$ cat src/rtl/barrel_shift_reg.sv
// Registered barrel shifter: rotate, logical or arithmetic shift in either
// direction, built from log2(WIDTH) mux stages and captured on en.
module barrel_shift_reg #(
  parameter int WIDTH   = 4,
  parameter int SHIFT_W = $clog2(WIDTH)
) (
  input  logic               clk,
  input  logic               rst_n,
  input  logic               en,
  input  logic [WIDTH-1:0]   data_in,
  input  logic [SHIFT_W-1:0] shift,
  input  logic               dire,
  input  logic [1:0]         mode,
  output logic [WIDTH-1:0]   data_out,
  output logic               out_valid
);

  typedef logic [WIDTH-1:0] word_t;

  logic  rotate_s;
  logic  arith_s;
  logic  fill_s;
  word_t result_s;

  // One mux stage: move every bit by step positions when sel is set.
  // Bits wrapping past either end come from the other end on rotate,
  // otherwise they take the fill value.
  function automatic word_t shift_stage(
    input word_t cur,
    input int    step,
    input logic  sel,
    input logic  right,
    input logic  rotate,
    input logic  fill
  );
    word_t nxt;
    nxt = cur;
    for (int i = 0; i < WIDTH; i++) begin
      if (!sel) begin
        nxt[i] = cur[i];
      end else if (right) begin
        if (rotate || ((i + step) < WIDTH)) begin
          nxt[i] = cur[(i + step) % WIDTH];
        end else begin
          nxt[i] = fill;
        end
      end else begin
        if (rotate || (i >= step)) begin
          nxt[i] = cur[(i - step + WIDTH) % WIDTH];
        end else begin
          nxt[i] = fill;
        end
      end
    end
    return nxt;
  endfunction

  // Decode the operating mode and choose the fill bit for vacated positions.
  always_comb begin
    rotate_s = 1'b0;
    arith_s  = 1'b0;
    case (mode)
      2'b00:   rotate_s = 1'b1;
      2'b01:   rotate_s = 1'b0;
      2'b10:   arith_s  = 1'b1;
      2'b11:   rotate_s = 1'b1;
      default: rotate_s = 1'b1;
    endcase
    // Sign fill only applies to right shifts; arithmetic left is logical left.
    if (arith_s && dire) begin
      fill_s = data_in[WIDTH-1];
    end else begin
      fill_s = 1'b0;
    end
  end

  // Cascade of stages: stage k conditionally shifts by 2^k.
  always_comb begin
    word_t acc;
    acc = data_in;
    for (int k = 0; k < SHIFT_W; k++) begin
      acc = shift_stage(acc, 1 << k, shift[k], dire, rotate_s, fill_s);
    end
    result_s = acc;
  end

  // Output register: capture on en, otherwise hold data and drop valid.
  always_ff @(posedge clk or negedge rst_n) begin
    if (!rst_n) begin
      data_out  <= '0;
      out_valid <= 1'b0;
    end else if (en) begin
      data_out  <= result_s;
      out_valid <= 1'b1;
    end else begin
      data_out  <= data_out;
      out_valid <= 1'b0;
    end
  end

endmodule

$ cat config.mk
export PLATFORM = ihp-sg13g2
export DESIGN_NAME = barrel_shift_reg
export DESIGN_NICKNAME = d
export VERILOG_FILES = /design/src/rtl/barrel_shift_reg.sv
export SDC_FILE = /design/constraint.sdc
export NUM_CORES = 1
export LEC_CHECK = 0
export BUFFER_PORTS_ARGS = -buffer_cell sg13g2_buf_2
export CAP_MARGIN = 10
export CORE_AREA = 20 20 83 86
export CTS_CLUSTER_SIZE = 8
export DETAILED_ROUTE_END_ITERATION = 10
export DIE_AREA = 0 0 103 106
export PLACE_DENSITY = 0.43
export SYNTH_ARGS = -nofsm -noshare
export SYNTH_HDL_FRONTEND = slang
export SYNTH_SLANG_ARGS = --single-unit
$ cat constraint.sdc
create_clock -name clk -period 0.85 [get_ports clk]
set_input_delay 0.17 -clock clk [delete_from_list [all_inputs] [get_ports clk]]
set_output_delay 0.17 -clock clk [all_outputs]
set_load 0.03 [all_outputs]
* Word-level counts from Yosys, hierarchy flattened
Index checks and enable logic that the tools add are counted.
Storage, ports and cells: bits in latches 0, memories 0, memory bits (read-only) 0, logic and storage cells 33, flip-flop bits (word level) 5, RAM bits 0, output and inout bits 5, input port bits 12
Cells by class: mux-type cells 26, div/mod/pow operators 0, add/sub/neg operators 0, shift-type cells 0, reductions and logical operators 3, eq/ne operators 2, $mul 0, bitwise operators 0, magnitude comparators 0
Operator list (number):
- $mux W1 | 26
- $eq A2 B2 Y1 const B | 2
- $logic_not A2 Y1 | 1
- $reduce_or A2 Y1 | 1
- $logic_and A1 B1 Y1 | 1

* Longest topological paths before layout
Gate-level depths: netlist of run 1.
word-level depth 10, mapped depth 6, mapped depth without buffers 5

* Least setup slack after synthesis of run 1
No wires, ideal clock.
path type input to register, start point in mode[0], end point reg data_out[1], required time 0.728 ns, setup time 0.122 ns, path slack 0.061 ns, arrival time 0.667 ns, stages 5, buffers on the path 0, cells stage by stage xor2_1 o21ai_1 a22oi_1 o21ai_1 mux2_1
On the way: longest elaborated chain between the ends 10, elaborated cells on any way between the ends 14, classes of those cells 2 x eq/ne; 9 x mux; 3 x reduce/logical
RTL lines:
- start, declared | RTL line 13 | input logic [1:0] mode,
- $eq A2 B2 Y1 | RTL line 62 | case (mode)
- $mux W1 | RTL line 62
- $logic_and A1 B1 Y1 | RTL line 70 | if (arith_s && dire) begin
- $mux W1 | RTL line 70
- $mux W1 | RTL line 42 | if (rotate || ((i + step) < WIDTH)) begin
- $mux W1 | RTL line 41 | end else if (right) begin
- $mux W1 | RTL line 39 | if (!sel) begin
- $mux W1 | RTL line 48 | if (rotate || (i >= step)) begin
- $mux W1 (*) | RTL line 41
- $mux W1 (*) | RTL line 39
- end signal, assigned | RTL line 93 | data_out <= result_s;
- end signal, assigned | RTL line 96 | data_out <= data_out;
- end, declared | RTL line 14 | output logic [WIDTH-1:0] data_out,
Every way passes the cells marked *; elsewhere a longest branch is shown, timed or not. A chain may end at the register's enable or synchronous reset.

* Final worst setup path of run 1
start point in mode[1], end point reg data_out[1]
Same word-level chain as after synthesis.

==> flow_summary.toml, run 1 <==
[run_status]
outcome = "completed"

[timing]
grt_setup_unrepaired = "no"
hold_ws_ps = 160
tightest_slew_ps = 160
fin_skew_ps = 0
hold_violations = 0
period_minus_slack_ps = 770
fin_crit_sh = 0.906
setup_viol = 0
finalWorstSetupSlack_ps = 79.7
timing.fmax_mhz = 1300
slew_viol_final = 0
tns_ps = 0
drv_fanout = 0
max_slew_margin = 0.936

[pwr]
p_leak_uw = 0.181
vdd_drop_max_uv = 862
p_total_uw = 659
power.density_nw_per_um2 = 718

[routing]
wl_microns = 1660
wire_per_inst_microns = 21.3
wl_metal3_microns = 959
dr_total_vias = 432
viasPerCell = 5.54
metal4_wirelength_microns = 24
remaining_drc_errors = 0
routedLengthmetal2_microns = 678
drt-initial-drc-count = 28
drt_first_pass_iters = 4
ant_nets = 0

[placed_design]
dp.cells = 74
portBuffers = 16
dp_hpwl_microns = 1380
place_ws_ps = -73.7
gp_congestion = 0.535

[cts]
htree_levels = 1
clk_pin_slew_ps = 40
postCtsSetupBuffers = 0
clkLatencyLatePin_ps = 150
clkSinkCount = 5
cts_buffers = 3
cts_root_buf = "buf_2"
cts_buffer_depth = 2
ctsHoldBuffers = 0
cts_resized = 0
cts_tree = "done"

[floorplanning]
fp.dieW_microns = 103
core_area_sq_um = 3770
taps = 0
io_pins = 17
die-area_sq_um = 10900
start_util = 0.188
rows = 16
die_h_microns = 106

[hold_path]
whs_path_depth = 1
hp-start = "en"
hp-class = "input port to flip-flop"
hold_end = "out_valid"

[worst_setup_path]
crit_fanout = 3
critical_path_arrival_ps = 800
r2r_end = "data_out[2]"
cp-end-kind = "flip-flop"
cp-start-kind = "input port"
reg2reg_from = "data_out[2]"
cp_data_required_time_ps = 880
path_class = "input port to flip-flop"
cpMaxStageDelayCell = "o21ai_1"
crit_top_cell = "o21ai_1"
crit_chain = "buf_2, xor2_1, o21ai_1, a22oi_1, o21ai_1, mux2_1"
critPathMaxStageDelay_ps = 120
rr_worst_depth = 2
r2r_slack_ps = 440

[yosys]
synth_xor_area_frac = 0.0408
synth_flop_cell = "dfrbpq_1"
synth_nets = 64
synth_area_sq_um = 711
syn_avg_cell_area_sq_um = 13.7
ys_seq_area_frac = 0.344
ys_ff_latch = 5
yosysWarnings = 1
synth_comb_area_leader = "simple AND/OR/NAND/NOR gates"
postSynthCellCount = 52
yosysUniqueCellTypes = 16
synth-compound-area-share = 0.237
synthSimpleGateAreaFrac = 0.237
synthMuxAreaShare = 0.0510

[global_routing]
grt_antenna_before_repair = 0
grtUsagemetal4 = 0
grt_overflow = 0
grt_pass1_wl_microns = 2730
grt_pass1_vias = 478
grt_max_degree = 8
grtUsageTotal = 0.0232
grtUsagemetal2 = 0.0506
busiest_layer = "Metal2"
grtUsagemetal3 = 0.0431

[cells_and_area]
layout.nets = 91
diodes = 0
stdcell_count = 78
drive_above_1_share = 0.269
area_growth_pct = 29.1

[flow_run]
maxCapViolations = 0
-- where the power goes --
| group | internal (uW) | switching (uW) | total (uW) |
|---|---|---|---|
| Combinational | 73.6 | 93.7 | 167 |
| Clock | 72.8 | 63.4 | 136 |
| Sequential | 347 | 8.31 | 356 |
| Total | 494 | 165 | 659 |
-- worst max-delay path by stage --
| stage | startpoint | slack [ps] | cells past startpoint | end |
|---|---|---|---|---|
| after detailed placement | mode[1] | -70 | 6 | data_out[1] |
| after floorplan | mode[0] | 60 | 5 | data_out[1] |
| after CTS | mode[1] | 70 | 6 | data_out[1] |
| after global routing | mode[1] | 30 | 6 | data_out[1] |
| final | mode[1] | 80 | 6 | data_out[1] |
| after global placement | mode[1] | -70 | 6 | data_out[1] |
-- synthesized netlist by cell type, drive strengths merged, types with 2 or more instances --
library cell / number / share of area
nor2b: 2 / 0.026
nand2: 4 / 0.041
dfrbpq: 5 / 0.34
o21ai: 6 / 0.077
a22oi: 3 / 0.046
nor2: 5 / 0.051
mux2: 2 / 0.051
buf: 2 / 0.066
nand2b: 4 / 0.051
a21oi: 9 / 0.11
nand3: 3 / 0.038
inv: 3 / 0.023
-- layout make-up --
cell class | count | area [sq um]
Sequential cell | 5 | 245
Multi-Input combinational cell | 42 | 403
Timing Repair Buffer | 24 | 221
Clock buffer | 3 | 27.2
Fill cell | 276 | 2860
Inverter | 3 | 16.3
Clock inverter | 1 | 5.44
-- worst max-delay path: cells and delay by family --
family	cells	cell delay, ps
compound gates	3	330
xor+xnor	1	110
buf+inv	1	70
mux	1	110
-- cell families after synthesis --
group	Yosys count
AND/OR/NAND/NOR	20
AO/OA/AOI/OAI	18
flip-flops	5
buffers and inverters	5
XOR/XNOR	2
multiplexers	2
-- state kept, by name, indices dropped and copies added (netlist names) --
register   cells
out_valid      1
data_out       4
-- cell usage in the layout, fill, tap and decap left out, drive strengths merged --
| master | count |
|---|---|
| a21oi | 9 |
| a22oi | 3 |
| buf | 27 |
| dfrbpq | 5 |
| inv | 4 |
| mux2 | 2 |
| nand2 | 4 |
| nand2b | 4 |
| nand3 | 3 |
| nand3b | 1 |
| nor2 | 5 |
| nor2b | 2 |
| nor3 | 1 |
| o21ai | 6 |
| xnor2 | 1 |
| xor2 | 1 |
-- through the flow --
stage                      util  cell area [sq um]
final                     0.243                918
after global placement    0.235                885
after detailed placement  0.235                885
after floorplan               -                711
after CTS                 0.243                918
after global routing      0.243                918
-- per-layer routing --
metal | share of wire | vias to the layer above
Metal2 | 0.41 | 192
Metal3 | 0.58 | 5
Metal1 | - | 235
Metal4 | 0.014 | 0
Metal5 | 0 | -
No activity file was read; power rests on OpenSTA's default activity.
==> run 2: changes to the inputs <==
Settings changed: SETUP_SLACK_MARGIN set to 0.15.
==> flow_summary.toml, run 2 (synthesis results as in run 1) <==
[run_status]
outcome = "completed"

[floorplanning]
rows = 16
io_pins = 17
start_util = 0.188
taps = 0
fp.dieW_microns = 103
die_h_microns = 106
core_area_sq_um = 3770
die-area_sq_um = 10900

[cells_and_area]
layout_commonest_cell = "buf_2"
diodes = 0
top_register = "data_out"
final_cell_mix = "buf_2, o21ai_1"
final_core_util = 0.280
layout.nets = 91
top_regs = "data_out: 4 flops, out_valid: 1 flops"
area_growth_pct = 48.5
drive_above_1_share = 0.359
largest_reg_flops = 4

[global_routing]
grt_pass1_vias = 425
grtUsageTotal = 0.0217
grt_max_degree = 8
grt_overflow = 0
grt_pass1_wl_microns = 2510
grt_antenna_before_repair = 0

[timing]
drv_fanout = 0
timing.fmax_mhz = 1330
fin_skew_ps = 0
fin_crit_sh = 0.883
tns_ps = 0
grt_setup_unrepaired = "yes"
period_minus_slack_ps = 750
slew_viol_final = 0
max_slew_margin = 0.931
setup_viol = 0
hold_violations = 0
tightest_slew_ps = 174
hold_ws_ps = 162

[hold_path]
whs_path_depth = 1
hold_end = "out_valid"
hp-start = "en"
hp-class = "input port to flip-flop"

[worst_setup_path]
critPathMaxStageDelay_ps = 120
critical_path_arrival_ps = 780
reg2reg_from = "data_out[2]"
cpMaxStageDelayCell = "a22oi_1"
r2r_slack_ps = 450
r2r_end = "data_out[2]"
cp-end-kind = "flip-flop"
path_class = "input port to flip-flop"
crit_fanout = 3
crit_chain = "buf_16, xor2_1, o21ai_1, a22oi_1, o21ai_1, mux2_1"
cp-start-kind = "input port"
rr_worst_depth = 2
crit_top_cell = "o21ai_1"
cp_data_required_time_ps = 880

[pwr]
vdd_drop_max_uv = 1870
power.density_nw_per_um2 = 655
p_leak_uw = 0.176
p_total_uw = 691

[routing]
viasPerCell = 5.35
wl_metal3_microns = 915
drt_first_pass_iters = 4
metal4_wirelength_microns = 0
routedLengthmetal2_microns = 791
remaining_drc_errors = 0
wl_microns = 1710
wire_per_inst_microns = 21.9
ant_nets = 0
dr_total_vias = 417
drt-initial-drc-count = 24

[placed_design]
gp_congestion = 0.529
dp_hpwl_microns = 1380
portBuffers = 16

[cts]
cts_root_buf = "buf_2"
cts_tree = "done"
cts_buffer_depth = 2
ctsHoldBuffers = 0
htree_levels = 1
cts_buffers = 3
clkSinkCount = 5
clk_pin_slew_ps = 40
clkLatencyLatePin_ps = 140

[flow_run]
maxCapViolations = 0
[run 2: through the flow]
step | setup WS (ps) | std cells | area [sq um]
floorplan | 83.6 | 52 | 711
global placement | -49.0 | 71 | 878
detailed placement | -65.8 | 71 | 878
CTS | 103 | 76 | 974
global route | 52.2 | 78 | 1060
finish | 99.7 | 78 | 1060
[run 2: area by class of cell]
| class | instances | area (sq um) |
|---|---|---|
| fillers | 269 | 2720 |
| multi-input cells | 42 | 437 |
| repair buffers | 24 | 325 |
| flip-flops and latches | 5 | 245 |
| clock buffers | 3 | 27.2 |
| inverters | 3 | 16.3 |
| clock inverters | 1 | 5.44 |
[run 2: timing repair]
item	CTS	global route
pin swaps	4	11
gates resized for setup	4	9
setup endpoints to repair	4	4
setup buffers	1	2
[run 2: report_power, final]
part,internal (uW),total (uW),switching (uW)
clock,72.8,136,63.4
combinational,99.4,200,100
sequential,347,355,7.88
total,520,691,171
[run 2: per-layer routing]
| layer | track usage | part of all wire | up-vias |
|---|---|---|---|
| Metal4 | 0 | 0 | 0 |
| Metal2 | 0.0487 | 0.46 | 182 |
| Metal3 | 0.0392 | 0.54 | 0 |
| Metal1 | - | - | 235 |
| Metal5 | 0 | 0 | - |
[run 2: worst max path at each step]
stage             from  cells past startpoint     endpoint
5_1_grt        mode[0]                      6  data_out[1]
6_report       mode[0]                      6  data_out[1]
3_5_place_dp   mode[0]                      6  data_out[1]
2_1_floorplan  mode[1]                      5  data_out[3]
4_1_cts        mode[1]                      6  data_out[1]
3_3_place_gp   mode[0]                      6  data_out[1]
[run 2: critical path: cells and delay by family]
| family | cells | cell delay, ps |
|---|---|---|
| compound gates | 3 | 340 |
| mux | 1 | 110 |
| xor+xnor | 1 | 100 |
| buf+inv | 1 | 60 |
